$ cat config.mk
export PLATFORM = ihp-sg13g2
export DESIGN_NAME = alu_input_sequencer
export DESIGN_NICKNAME = d
export VERILOG_FILES = /design/src/rtl/alu_input_sequencer.sv
export SDC_FILE = /design/constraint.sdc
export NUM_CORES = 1
export LEC_CHECK = 0
export ABC_CLOCK_PERIOD_IN_PS = 2800
export BUFFER_PORTS_ARGS = -buffer_cell sg13g2_buf_2
export CAP_MARGIN = 20
export CORE_MARGIN = 25
export CORE_UTILIZATION = 50
export DETAILED_ROUTE_END_ITERATION = 8
export PLACE_DENSITY = 0.73
export SLEW_MARGIN = 20
export SYNTH_ARGS = -nofsm -noshare
export SYNTH_HDL_FRONTEND = slang
export SYNTH_SLANG_ARGS = --single-unit
$ cat constraint.sdc
create_clock -name clk -period 2.8 [get_ports clk]
set_input_delay 0.84 -clock clk [delete_from_list [all_inputs] [get_ports clk]]
set_output_delay 0.84 -clock clk [all_outputs]
set_load 0.02 [all_outputs]
$ cat src/rtl/alu_input_sequencer.sv
// Board front end for the 8-bit ALU: debounced buttons step an operand/opcode
// loading FSM, drive the ALU, and capture its result for display.

module alu_seq_debounce #(
  parameter int CYCLES = 1_000_000
) (
  input  logic clk,
  input  logic rst,
  input  logic raw,
  output logic pulse
);
  localparam int CW = (CYCLES > 1) ? $clog2(CYCLES) : 1;
  localparam logic [CW-1:0] CNT_MAX = CW'(CYCLES - 1);

  logic          s1, s2, level, level_d;
  logic [CW-1:0] cnt;

  always_ff @(posedge clk or posedge rst) begin
    if (rst) begin
      s1      <= 1'b0;
      s2      <= 1'b0;
      level   <= 1'b0;
      level_d <= 1'b0;
      pulse   <= 1'b0;
      cnt     <= '0;
    end else begin
      s1      <= raw;
      s2      <= s1;
      level_d <= level;
      pulse   <= level & ~level_d;
      // Level flips only after CYCLES consecutive disagreeing samples.
      if (s2 == level) begin
        cnt <= '0;
      end else if (cnt == CNT_MAX) begin
        level <= s2;
        cnt   <= '0;
      end else begin
        cnt <= cnt + CW'(1);
      end
    end
  end
endmodule

module alu_input_sequencer #(
  parameter int DEBOUNCE_CYCLES = 1_000_000,
  parameter int WIDTH           = 8,
  parameter int SEL_W           = 3
) (
  input  logic             clk,
  input  logic             rst,
  input  logic [WIDTH-1:0] sw,
  input  logic             btn_next,
  input  logic             btn_clear,
  output logic [WIDTH-1:0] alu_a,
  output logic [WIDTH-1:0] alu_b,
  output logic [SEL_W-1:0] alu_sel,
  input  logic [WIDTH-1:0] alu_result,
  input  logic             alu_carry,
  output logic [WIDTH-1:0] result_q,
  output logic             carry_q,
  output logic             result_valid,
  output logic [2:0]       phase
);
  typedef enum logic [2:0] {
    LOAD_A  = 3'd0,
    LOAD_B  = 3'd1,
    LOAD_OP = 3'd2,
    EXEC    = 3'd3,
    SHOW    = 3'd4
  } state_t;

  state_t state, state_nxt;
  logic   next_pulse, clear_pulse;

  alu_seq_debounce #(.CYCLES(DEBOUNCE_CYCLES)) u_db_next (
    .clk(clk), .rst(rst), .raw(btn_next), .pulse(next_pulse)
  );

  alu_seq_debounce #(.CYCLES(DEBOUNCE_CYCLES)) u_db_clear (
    .clk(clk), .rst(rst), .raw(btn_clear), .pulse(clear_pulse)
  );

  always_ff @(posedge clk or posedge rst) begin
    if (rst) state <= LOAD_A;
    else     state <= state_nxt;
  end

  always_comb begin
    state_nxt = state;
    case (state)
      LOAD_A:  if (next_pulse) state_nxt = LOAD_B;
      LOAD_B:  if (next_pulse) state_nxt = LOAD_OP;
      LOAD_OP: if (next_pulse) state_nxt = EXEC;
      EXEC:    state_nxt = SHOW;
      SHOW:    if (next_pulse) state_nxt = LOAD_A;
      default: state_nxt = LOAD_A;
    endcase
    if (clear_pulse) state_nxt = LOAD_A;
  end

  // Only add/sub produce a meaningful carry; other opcodes report 0.
  always_ff @(posedge clk or posedge rst) begin
    if (rst) begin
      alu_a    <= '0;
      alu_b    <= '0;
      alu_sel  <= '0;
      result_q <= '0;
      carry_q  <= 1'b0;
    end else if (clear_pulse) begin
      alu_a    <= '0;
      alu_b    <= '0;
      alu_sel  <= '0;
      result_q <= '0;
      carry_q  <= 1'b0;
    end else begin
      case (state)
        LOAD_A:  if (next_pulse) alu_a <= sw;
        LOAD_B:  if (next_pulse) alu_b <= sw;
        LOAD_OP: if (next_pulse) alu_sel <= sw[SEL_W-1:0];
        EXEC: begin
          result_q <= alu_result;
          carry_q  <= (alu_sel[SEL_W-1:1] == '0) ? alu_carry : 1'b0;
        end
        default: ;
      endcase
    end
  end

  assign result_valid = (state == SHOW);
  assign phase        = state;
endmodule

Word-level counts from Yosys, hierarchy flattened:

Cells that the tools add are included.

* memory bits (writable): 0
* bits in registers: 81
* logic and storage cells: 74
* output and inout port bits: 32
* bits in latches: 0
* ROM bits: 0
* memories: 0

* bitwise logic cells: 6
* divide/modulo/power cells: 0
* mux-type cells: 23
* reductions and logical operators: 13
* equality and inequality tests: 12
* shift operators: 0
* magnitude comparators: 0
* $add $sub $neg: 2
* $mul: 0

Operator list (number)
* $mux W20: 4
* $mux W8: 7
* $add A20 B1 Y20 const B: 2
* $eq A20 B20 Y1 const B: 2
* $mux W3: 8
* $pmux W3 S5: 1
* $ne A3 B1 Y1 const B: 4
* $reduce_and A2 Y1: 5
* $reduce_bool A2 Y1: 5
* $eq A3 B2 Y1 const B: 2
* $not A1 Y1: 4
* $reduce_and A4 Y1: 1
* $eq A3 B1 Y1 const B: 1
* $eq A3 B3 Y1 const B: 1
* $logic_not A3 Y1: 1
* $mux W1: 3
* $and A1 B1 Y1: 2
* $eq A1 B1 Y1: 2
* $logic_not A2 Y1: 1

Depth between registers and ports, before layout:

Gate-level depths: netlist of the first run.

* depth in word-level cells: 4
* mapped depth: 6
* gate-level depth less buffers: 4

Hierarchy:

From an unflattened synthesis of the first run, not the netlist that was laid out.

* cell total of the unflattened synthesis: 364
* area, all modules: 7067.1 sq um

Modules (own cells, without submodules)
* alu_seq_debounce: seq. area each 1224.7 sq um, instances 2, area an instance 2217.2 sq um, cells each 121
* alu_input_sequencer: seq. area each 1518.7 sq um, instances 1, area an instance 2632.7 sq um, cells each 122

Least setup slack after synthesis of the first run:

Ideal clock, no wire load.

* path type: reg2out
* start point: register state[0], in the netlist phase[0]
* end point: output result_valid
* required time: 1.960 ns
* arrival: 0.505 ns
* slack: 1.455 ns
* cell stages (with the launch flop): 3
* cell sequence: dfrbpq_1 -> nor2_1 -> and2_1

* word-level cells in the longest chain between the ends: 1

Ends and longest elaborated chain
* from (decl): line 72 `state_t state, state_nxt;`
* from (signal assigned): line 85 `else state <= state_nxt;`
* $eq A3 B3 Y1: line 129 `assign result_valid = (state == SHOW);`
* to (decl): line 61 `output logic result_valid,`

Every way passes these cells.

Worst setup path after layout of the first run:

Same ends and word-level chain as after synthesis.

==> impl_metrics.yaml, run 1 <==
yosys:
  synth.distinct_cells: 28
  synth_seq_cells: 81
  synthesis.instances: 369
  post_synthesis_area_per_instance_um2: 18.1
  ys_warn_count: 1
  synth_area_um2: 6690
  syn-num-nets: 390
  synth_seq_area_share_pct: 59.3
setup_path:
  setup.worst_path.end_class: "output port"
  crit_fanout: 6
  timing.rr.end: "u_db_clear.cnt[17]"
  reg2regPathDepth: 5
  cp_data_arrival_time_ns: 0.90
  rr_startpoint: "u_db_clear.cnt[0]"
  worst_path_required_time_ns: 1.96
  worstSetupStartpoint: "phase[0]"
  endpoint: "result_valid"
  crit_path_class: "reg2out"
  cp-start-kind: "register"
  setup.reg_to_reg.worst_slack_ns: 1.42
clocking:
  ctsRootBufferMaster: "sg13g2_buf_4"
  cts_sinks: 81
  post_cts.repair.setup_buffers: 0
  clk_pin_slew_worst_paths_ns: 0.03
  htree_levels: 4
  tritoncts: "built"
  ctsResizeCount: 0
  cts.hold.buffers_added: 0
  clockBufferDepth: 2
  cts_inserted_buffers: 17
  worst_skew_pair.late_latency_ns: 0.33
timing:
  layout_worst_path_cycle_share_pct: 62.2
  setup_viol: 0
  fin_crit_ns: 1.74
  final-hold-violation-count: 0
  fin_tns_setup_ns: 0
  final-max-slew-violation-count: 0
  clock_skew_ns: 0.00446
  timing_worst_slew_pin_value_ns: 0.325
  fmax_mhz: 574
  max_slew_margin_pct: 87.0
  rsz_0062_raised_after_global_routing: "false"
  number_of_max_fanout_violations_in_the_final_report: 1
route:
  wl_metal4_um: 123
  detailedRoute.firstIterationViolations: 125
  dr.pass1.iters: 6
  metal3RoutedLength_um: 5080
  num_vias: 2825
  drt_drc_violations_left: 0
  wirelength_um: 10700
  final_antenna_net_count: 0
  vias_per_cell: 6.08
  detail_route.wirelength.metal2_um: 5480
  routed_length_per_instance_um: 23.0
power:
  total_power_uw: 2310
  ir_drop_uv: 3800
  cellPowerDensity_nw_per_um2: 300
  p_leak_uw: 0.378
place:
  dpl.hpwl_um: 8340
  weighted_congestion_at_the_end_of_routability_driven_global_placement: 0.515
  numPortBuffers: 52
global_routing:
  maximum_number_of_pins_on_one_net_before_global_route_repair: 17
  grtUsageTotal_pct: 5.54
  grt_first_pass_wirelength_um: 18000
  grt_antenna_before_repair: 0
  grt_busiest_layer: "Metal2"
  global_route.usage.metal3_pct: 9.30
  grt-ovfl-total: 0
  number_of_global_route_vias_before_repair: 2986
  grtUsagemetal2_pct: 13.3
  use_metal4_pct: 0
floorplanning:
  std_cell_rows: 30
  chipWidth_um: 166
  initial_core_utilization_pct: 51.2
  ports: 53
  fp.dieH_um: 166
  placeable_core_region_um2: 13100
  die_area_um2: 27400
  tap_cell_count: 0
worst_hold_path:
  worst_hold_path_type: "reg2reg"
status:
  outcome: "finished, violations left"
  failing_checks: "fanout limit"
flow_run:
  cap_viol_max_count: 0
layout:
  nets: 473
  antenna_cells_inserted: 0
  post_route_cells_drive_above_1_share_pct: 15.3
  areaGrowthSynthToFinish_pct: 15.2
layout make-up:
cell class	instances	area, um2
clock inverter	15	81.6
sequential	81	3970
inverter	25	136
clock buffer	17	392
multi-input combinational	248	2460
timing repair buffer	79	668
fill	666	5360
placed cells by master (no fill, tap or decap), types with 10 or more instances in the layout:
| cell type | count |
|---|---|
| sg13g2_o21ai_1 | 20 |
| sg13g2_nor3_1 | 16 |
| sg13g2_buf_1 | 27 |
| sg13g2_nor4_1 | 12 |
| sg13g2_buf_8 | 16 |
| sg13g2_xnor2_1 | 23 |
| sg13g2_a21oi_1 | 21 |
| sg13g2_nand3_1 | 10 |
| sg13g2_inv_1 | 40 |
| sg13g2_nor2_1 | 30 |
| sg13g2_dfrbpq_1 | 81 |
| sg13g2_buf_2 | 52 |
| sg13g2_nand2_1 | 54 |
layer usage:
layer	share of wire, %	vias to the layer above
Metal1	-	1504
Metal2	51	1288
Metal3	48	31
Metal4	1.2	2
Metal5	0.028	-
cell usage after synthesis (all sizes together):
master   n  area share (%)
dfrbpq  81              59
nand2   54             5.9
nor2    30             3.3
inv     25             2.0
xnor2   23             5.0
a21oi   21             2.8
o21ai   20             2.7
nor3    17             2.4
buf     15             1.9
nor4    13             2.3
nand3   10             1.4
and2     8             1.1
a221oi   7             1.5
nand4    7             1.1
or3      7             1.3
nor2b    6            0.81
mux2     5             1.4
xor2     5             1.1
nand2b   4            0.54
and4     3            0.65
nand3b   3            0.57
or4      3            0.65
a21o     1            0.19
or2      1            0.14
kinds of logic after synthesis:
| logic type | synth area share (%) |
|---|---|
| AO/OA/AOI/OAI | 7.27 |
| XOR/XNOR | 6.08 |
| buffers and inverters | 3.91 |
| flip-flops | 59.3 |
| multiplexers | 1.36 |
| AND/OR/NAND/NOR | 22.1 |
worst min path at each step:
stage | start | to | cells after the start
2_1_floorplan | u_db_clear.s1 | u_db_clear.s2 | 0
3_3_place_gp | u_db_clear.s1 | u_db_clear.s2 | 0
3_5_place_dp | u_db_clear.s1 | u_db_clear.s2 | 0
4_1_cts | u_db_clear.s1 | u_db_clear.s2 | 0
5_1_grt | u_db_clear.s1 | u_db_clear.s2 | 0
6_report | u_db_clear.s1 | u_db_clear.s2 | 0
critical path, cell delays in order, from the launching register on:
cell	delay, ns
sg13g2_dfrbpq_1	0.21
sg13g2_nor2_1	0.13
sg13g2_and2_1	0.13
sg13g2_buf_2	0.10
state kept, by name, indices dropped and copies added, names as in the netlist:
signal	count
u_db_next.level	1
result_q	8
alu_sel	3
alu_a	8
u_db_next.s1	1
u_db_clear.cnt	20
u_db_clear.level_d	1
u_db_clear.s2	1
u_db_clear.level	1
u_db_next.cnt	20
alu_b	8
u_db_clear.s1	1
carry_q	1
phase	3
u_db_next.s2	1
u_db_clear.pulse	1
u_db_next.pulse	1
u_db_next.level_d	1
where the power goes:
part	internal (uW)	switching, uW	total, uW
clock network	446	297	744
registers	1520	6.12	1530
logic	15.5	25.5	41.0
total	1980	329	2310
stage by stage:
step / instance area (um2) / hold slack, ns / utilization (%) / setup slack (ns) / std cells
3_3_place_gp: 7230 / 0.190 / 55.4 / 1.10 / 433
5_1_grt: 7710 / 0.223 / 59.0 / 0.962 / 465
4_1_cts: 7710 / 0.206 / 59.0 / 1.05 / 465
3_5_place_dp: 7230 / 0.192 / 55.4 / 1.10 / 433
2_1_floorplan: 6690 / 0.184 / - / 0.348 / 369
6_report: 7710 / 0.204 / 59.0 / 1.06 / 465
(Power assumes the default switching activity.)
==> run 2: changes to the inputs <==
--- a/config.mk
+++ b/config.mk
@@ -5,13 +5,13 @@
 export SDC_FILE = /design/constraint.sdc
 export NUM_CORES = 1
 export LEC_CHECK = 0
-export ABC_CLOCK_PERIOD_IN_PS = 2800
+export ABC_CLOCK_PERIOD_IN_PS = 1600
 export BUFFER_PORTS_ARGS = -buffer_cell sg13g2_buf_2
 export CAP_MARGIN = 20
 export CORE_MARGIN = 25
 export CORE_UTILIZATION = 50
 export DETAILED_ROUTE_END_ITERATION = 8
-export PLACE_DENSITY = 0.73
+export PLACE_DENSITY = 0.76
 export SLEW_MARGIN = 20
 export SYNTH_ARGS = -nofsm -noshare
 export SYNTH_HDL_FRONTEND = slang
==> constraint.sdc (replaced) <==
create_clock -name clk -period 1.6 [get_ports clk]
set_input_delay 0.48 -clock clk [delete_from_list [all_inputs] [get_ports clk]]
set_output_delay 0.48 -clock clk [all_outputs]
set_load 0.02 [all_outputs]
==> run 2 against run 1 <==
Net effect: the run still ends with fanout limit unresolved; first-iteration DRC count increased by 33%; clock skew increased by 0.0048 ns; register-to-register slack got worse by 1.1 ns; worst setup slack got worse by 0.86 ns; flip-flop and latch count unchanged; wire length decreased by 1.9%; worst hold slack got worse by 0.0080 ns; die area unchanged; via count decreased by 0.60%; global-route usage decreased by 0.11 points; total power increased by 76%; final cell count decreased by 0.22%; critical endpoint unchanged.
==> impl_metrics.yaml, run 2 (synthesis results as in run 1) <==
layout:
  final_common_cell: "sg13g2_dfrbpq_1"
  post-route-util_pct: 59.0
  antenna_cells_inserted: 0
  post_route_cells_drive_above_1_share_pct: 16.4
  final_area_um2: 7710
  nets: 472
  largest_registers: "u_db_clear.cnt (20), u_db_next.cnt (20)"
  most-common-layout-cells: "sg13g2_dfrbpq_1 (81), sg13g2_buf_2 (56), sg13g2_nand2_1 (54)"
  areaGrowthSynthToFinish_pct: 15.2
  fillers: 663
route:
  dr.pass1.iters: 4
  wl_metal4_um: 168
  num_vias: 2808
  drt_drc_violations_left: 0
  vias_per_cell: 6.05
  metal3RoutedLength_um: 5020
  final_antenna_net_count: 0
  routed_length_per_instance_um: 22.6
  detail_route.wirelength.metal2_um: 5300
  detailedRoute.firstIterationViolations: 166
  wirelength_um: 10500
worst_hold_path:
  worst_hold_path.num_cells: 0
  worst_hold_path_type: "reg2reg"
  hold-path-endpoint: "u_db_clear.s2"
  worst_hold_startpoint: "u_db_clear.s1"
flow_run:
  cap_viol_max_count: 0
floorplanning:
  std_cell_rows: 30
  ports: 53
  fp.dieH_um: 166
  die_area_um2: 27400
  tap_cell_count: 0
  initial_core_utilization_pct: 51.2
  chipWidth_um: 166
  placeable_core_region_um2: 13100
setup_path:
  cp-start-kind: "register"
  worst_path_required_time_ns: 1.12
  rr_startpoint: "u_db_next.cnt[0]"
  setup.worst_path.end_class: "output port"
  reg2regPathDepth: 4
  cp_data_arrival_time_ns: 0.92
  setup.reg_to_reg.worst_slack_ns: 0.31
  crit_path_class: "reg2out"
  timing.rr.end: "u_db_next.level"
  crit_fanout: 6
clocking:
  ctsResizeCount: 0
  clockBufferDepth: 2
  cts_sinks: 81
  ctsRootBufferMaster: "sg13g2_buf_4"
  clk_pin_slew_worst_paths_ns: 0.04
  htree_levels: 4
  worst_skew_pair.late_latency_ns: 0.34
  cts.hold.buffers_added: 0
  cts_inserted_buffers: 17
  post_cts.repair.setup_buffers: 0
  tritoncts: "built"
timing:
  max_slew_margin_pct: 87.1
  hold-worst-slack_ns: 0.196
  setup_viol: 0
  clock_skew_ns: 0.00922
  layout_worst_path_cycle_share_pct: 87.7
  final-hold-violation-count: 0
  fin_crit_ns: 1.40
  timing_worst_slew_pin_value_ns: 0.324
  fin_tns_setup_ns: 0
  final-max-slew-violation-count: 0
  fmax_mhz: 712
  final.setup.worst_slack_ns: 0.196
  number_of_max_fanout_violations_in_the_final_report: 1
  rsz_0062_raised_after_global_routing: "false"
status:
  outcome: "finished, violations left"
  failing_checks: "fanout limit"
power:
  cellPowerDensity_nw_per_um2: 527
  ir_drop_uv: 9830
  p_leak_uw: 0.379
place:
  numPortBuffers: 52
  placement_stage_worst_setup_slack_ns: 0.308
  weighted_congestion_at_the_end_of_routability_driven_global_placement: 0.521
  detailed_place.area_um2: 7230
  dpl.hpwl_um: 8040
global_routing:
  grtUsageTotal_pct: 5.43
  grt-ovfl-total: 0
  grt_antenna_before_repair: 0
  maximum_number_of_pins_on_one_net_before_global_route_repair: 17
  grt_first_pass_wirelength_um: 17700
  number_of_global_route_vias_before_repair: 2954
## run 2: changes by cell type in the layout (fill, tap and decap cells not counted), sizes merged
cell / delta
buf: -1
## run 2: power by group
group	switching, uW	total [uW]	internal, uW
clock	539	1320	782
combinational	45.5	73.5	28.0
sequential	10.1	2670	2660
## run 2: stage by stage
stage	total power, uW	cells
6_report	4060	464
5_1_grt	4180	464
4_1_cts	4090	464
3_5_place_dp	2770	432
3_3_place_gp	2770	432
2_1_floorplan	2730	369
## run 2: worst max-delay path by stage
| stage | startpoint | to | cells after the start |
|---|---|---|---|
| floorplan | rst | alu_a[0] | 1 |
| global placement | u_db_next.cnt[0] | u_db_next.level | 4 |
| detailed placement | u_db_next.cnt[0] | u_db_next.level | 4 |
| CTS | phase[0] | result_valid | 3 |
| global route | phase[0] | result_valid | 3 |
| finish | phase[0] | result_valid | 3 |
## run 2: final cells by class
cell class / instances / area [um2] / share of cell area (%)
multi-input combinational: 248 / 2460 / 31.9
sequential: 81 / 3970 / 51.5
clock inverter: 15 / 81.6 / 1.06
inverter: 25 / 138 / 1.79
clock buffer: 17 / 392 / 5.08
timing repair buffer: 78 / 668 / 8.66
## run 2: worst max-delay path, cell delays in order (launching register included)
cell and delay (ns):
sg13g2_dfrbpq_1 0.23, sg13g2_nor2_1 0.12, sg13g2_and2_1 0.13, sg13g2_buf_2 0.11
## run 2: layer usage
metal	track usage, %	share of wire, %	vias up
Metal2	13.0	51	1269
Metal3	9.15	48	42
Metal1	-	-	1497
Metal4	0	1.6	0
Metal5	0	0	-
==> run 3: changes to the inputs <==
--- a/config.mk
+++ b/config.mk
@@ -5,13 +5,14 @@
 export SDC_FILE = /design/constraint.sdc
 export NUM_CORES = 1
 export LEC_CHECK = 0
-export ABC_CLOCK_PERIOD_IN_PS = 1600
+export ABC_CLOCK_PERIOD_IN_PS = 1700
 export BUFFER_PORTS_ARGS = -buffer_cell sg13g2_buf_2
 export CAP_MARGIN = 20
 export CORE_MARGIN = 25
 export CORE_UTILIZATION = 50
+export CTS_CLUSTER_DIAMETER = 120
 export DETAILED_ROUTE_END_ITERATION = 8
-export PLACE_DENSITY = 0.76
+export PLACE_DENSITY = 0.73
 export SLEW_MARGIN = 20
 export SYNTH_ARGS = -nofsm -noshare
 export SYNTH_HDL_FRONTEND = slang
==> constraint.sdc (replaced) <==
create_clock -name clk -period 1.7 [get_ports clk]
set_input_delay 0.51 -clock clk [delete_from_list [all_inputs] [get_ports clk]]
set_output_delay 0.51 -clock clk [all_outputs]
set_load 0.02 [all_outputs]
==> run 3 against run 2 <==
Net effect: the run still ends with fanout limit unresolved; first-iteration DRC count fell by 27%; combinational power grew 3.3%; largest cell class unchanged; critical path type unchanged; final area increased by 0.82%; clock power decreased by 6%; sequential share of layout area shrank 0.42 points; wire length up 3.2%; total power fell by 5.9%; register-to-register slack better by 0.10 ns; critical path depth did not move; count of clock-buffer cells in the layout stayed put.
==> impl_metrics.yaml, run 3 (synthesis results as in run 1) <==
status:
  outcome: "finished, violations left"
  failing_checks: "fanout limit"
flow_run:
  cap_viol_max_count: 0
clocking:
  clockBufferDepth: 2
  cts_sinks: 81
  cts.hold.buffers_added: 0
  tritoncts: "built"
  htree_levels: 4
  ctsResizeCount: 0
  worst_skew_pair.late_latency_ns: 0.33
  cts_inserted_buffers: 17
  clk_pin_slew_worst_paths_ns: 0.03
  post_cts.repair.setup_buffers: 0
  ctsRootBufferMaster: "sg13g2_buf_4"
power:
  ir_drop_uv: 7230
  clkPwrFrac_pct: 32.3
  power_switching_share_pct: 14.5
  cellPowerDensity_nw_per_um2: 492
  power_report.internal_total_uw: 3270
  total_power_uw: 3830
  p_leak_uw: 0.373
  total_switching_power_uw: 556
  combinationalPowerShare_pct: 2.0
  sequential_share_of_power_pct: 65.7
place:
  weighted_congestion_at_the_end_of_routability_driven_global_placement: 0.529
  numPortBuffers: 52
  placement_stage_worst_setup_slack_ns: 0.411
  dpl.hpwl_um: 8330
timing:
  final-hold-violation-count: 0
  layout_worst_path_cycle_share_pct: 84.2
  max_slew_margin_pct: 87.7
  fin_tns_setup_ns: 0
  timing_worst_slew_pin_value_ns: 0.309
  final.setup.worst_slack_ns: 0.268
  clock_skew_ns: 0.00394
  number_of_max_fanout_violations_in_the_final_report: 1
  fmax_mhz: 698
  rsz_0062_raised_after_global_routing: "false"
  setup_viol: 0
  final-max-slew-violation-count: 0
  fin_crit_ns: 1.43
setup_path:
  cp-start-kind: "register"
  reg2regPathDepth: 5
  cp_data_arrival_time_ns: 0.92
  worst_path_required_time_ns: 1.19
  crit_path_class: "reg2out"
  setup.worst_path.end_class: "output port"
  crit_fanout: 6
layout:
  areaGrowthSynthToFinish_pct: 16.2
  antenna_cells_inserted: 0
  most-common-layout-cells: "sg13g2_dfrbpq_1 (81), sg13g2_nand2_1 (54), sg13g2_buf_2 (53)"
  final_common_cell: "sg13g2_dfrbpq_1"
  nets: 477
  fillers: 675
  post_route_cells_drive_above_1_share_pct: 16.0
  largest_registers: "u_db_clear.cnt (20), u_db_next.cnt (20)"
worst_hold_path:
  worst_hold_path_type: "reg2reg"
  worst_hold_path.num_cells: 0
route:
  metal3RoutedLength_um: 5320
  routed_length_per_instance_um: 23.1
  top_signal_layer_used: "Metal5"
  wl_metal4_um: 210
  detail_route.wirelength.metal2_um: 5270
  final_antenna_net_count: 0
  drt_drc_violations_left: 0
  wirelength_um: 10800
  vias_per_cell: 6.02
  num_vias: 2825
  dr.pass1.iters: 4
  detailedRoute.firstIterationViolations: 122
global_routing:
  grt_antenna_before_repair: 0
  grt-ovfl-total: 0
  maximum_number_of_pins_on_one_net_before_global_route_repair: 17
  grtUsageTotal_pct: 5.63
  grt_first_pass_wirelength_um: 18200
  number_of_global_route_vias_before_repair: 2960
floorplanning:
  initial_core_utilization_pct: 51.2
  fp.dieH_um: 166
  ports: 53
  std_cell_rows: 30
  chipWidth_um: 166
  die_area_um2: 27400
  tap_cell_count: 0
  placeable_core_region_um2: 13100
==> run 3: power groups by stage <==
stage / logic [uW] / registers (uW) / clock network, uW
floorplan: 35.1 / 2540 / 0
global placement: 75.1 / 2540 / 0
detailed placement: 77.3 / 2540 / 0
CTS: 78.1 / 2510 / 1270
global route: 85.8 / 2510 / 1350
finish: 75.9 / 2510 / 1240
==> run 3: metrics by stage <==
stage               utilization [%]  cells  hold slack, ns  cell area [um2]
floorplan                         -    369           0.184             6690
global placement               55.8    436           0.186             7290
detailed placement             55.9    437           0.187             7300
CTS                            59.5    469           0.197             7770
global route                   59.5    469           0.203             7770
finish                         59.5    469           0.197             7770
==> run 3: worst max-delay path: stages, from the launching register on <==
cell	delay (ns)
sg13g2_dfrbpq_1	0.21
sg13g2_nor2_1	0.13
sg13g2_and2_1	0.14
sg13g2_buf_2	0.11
==> run 3: path summary, 6_finish.rpt <==
path | startpoint | endpoint | slack (ns)
worst min register to register | u_db_clear.s1 | u_db_clear.s2 | 0.20
max in group asynchronous | rst | u_db_next.cnt[4] | 0.77
worst max-delay path | phase[0] | result_valid | 0.27
worst max register to register | u_db_clear.cnt[6] | u_db_clear.cnt[17] | 0.41
worst min-delay path | u_db_clear.s1 | u_db_clear.s2 | 0.20
min in group asynchronous | rst | u_db_clear.s1 | 0.46
==> run 3: routing by layer <==
layer / vias to the layer above / global-route usage [%]
Metal1: 1506 / -
Metal2: 1279 / 13.4
Metal4: 2 / 0
Metal3: 38 / 9.55
Metal5: - / 0
==> run 3: cell type report <==
cell class	count	area, um2	share of cell area, %
repair buffers	83	731	9.41
clock inverters	15	81.6	1.05
clock buffers	17	392	5.04
flip-flops and latches	81	3970	51.1
inverters	25	138	1.77
multi-input cells	248	2460	31.7
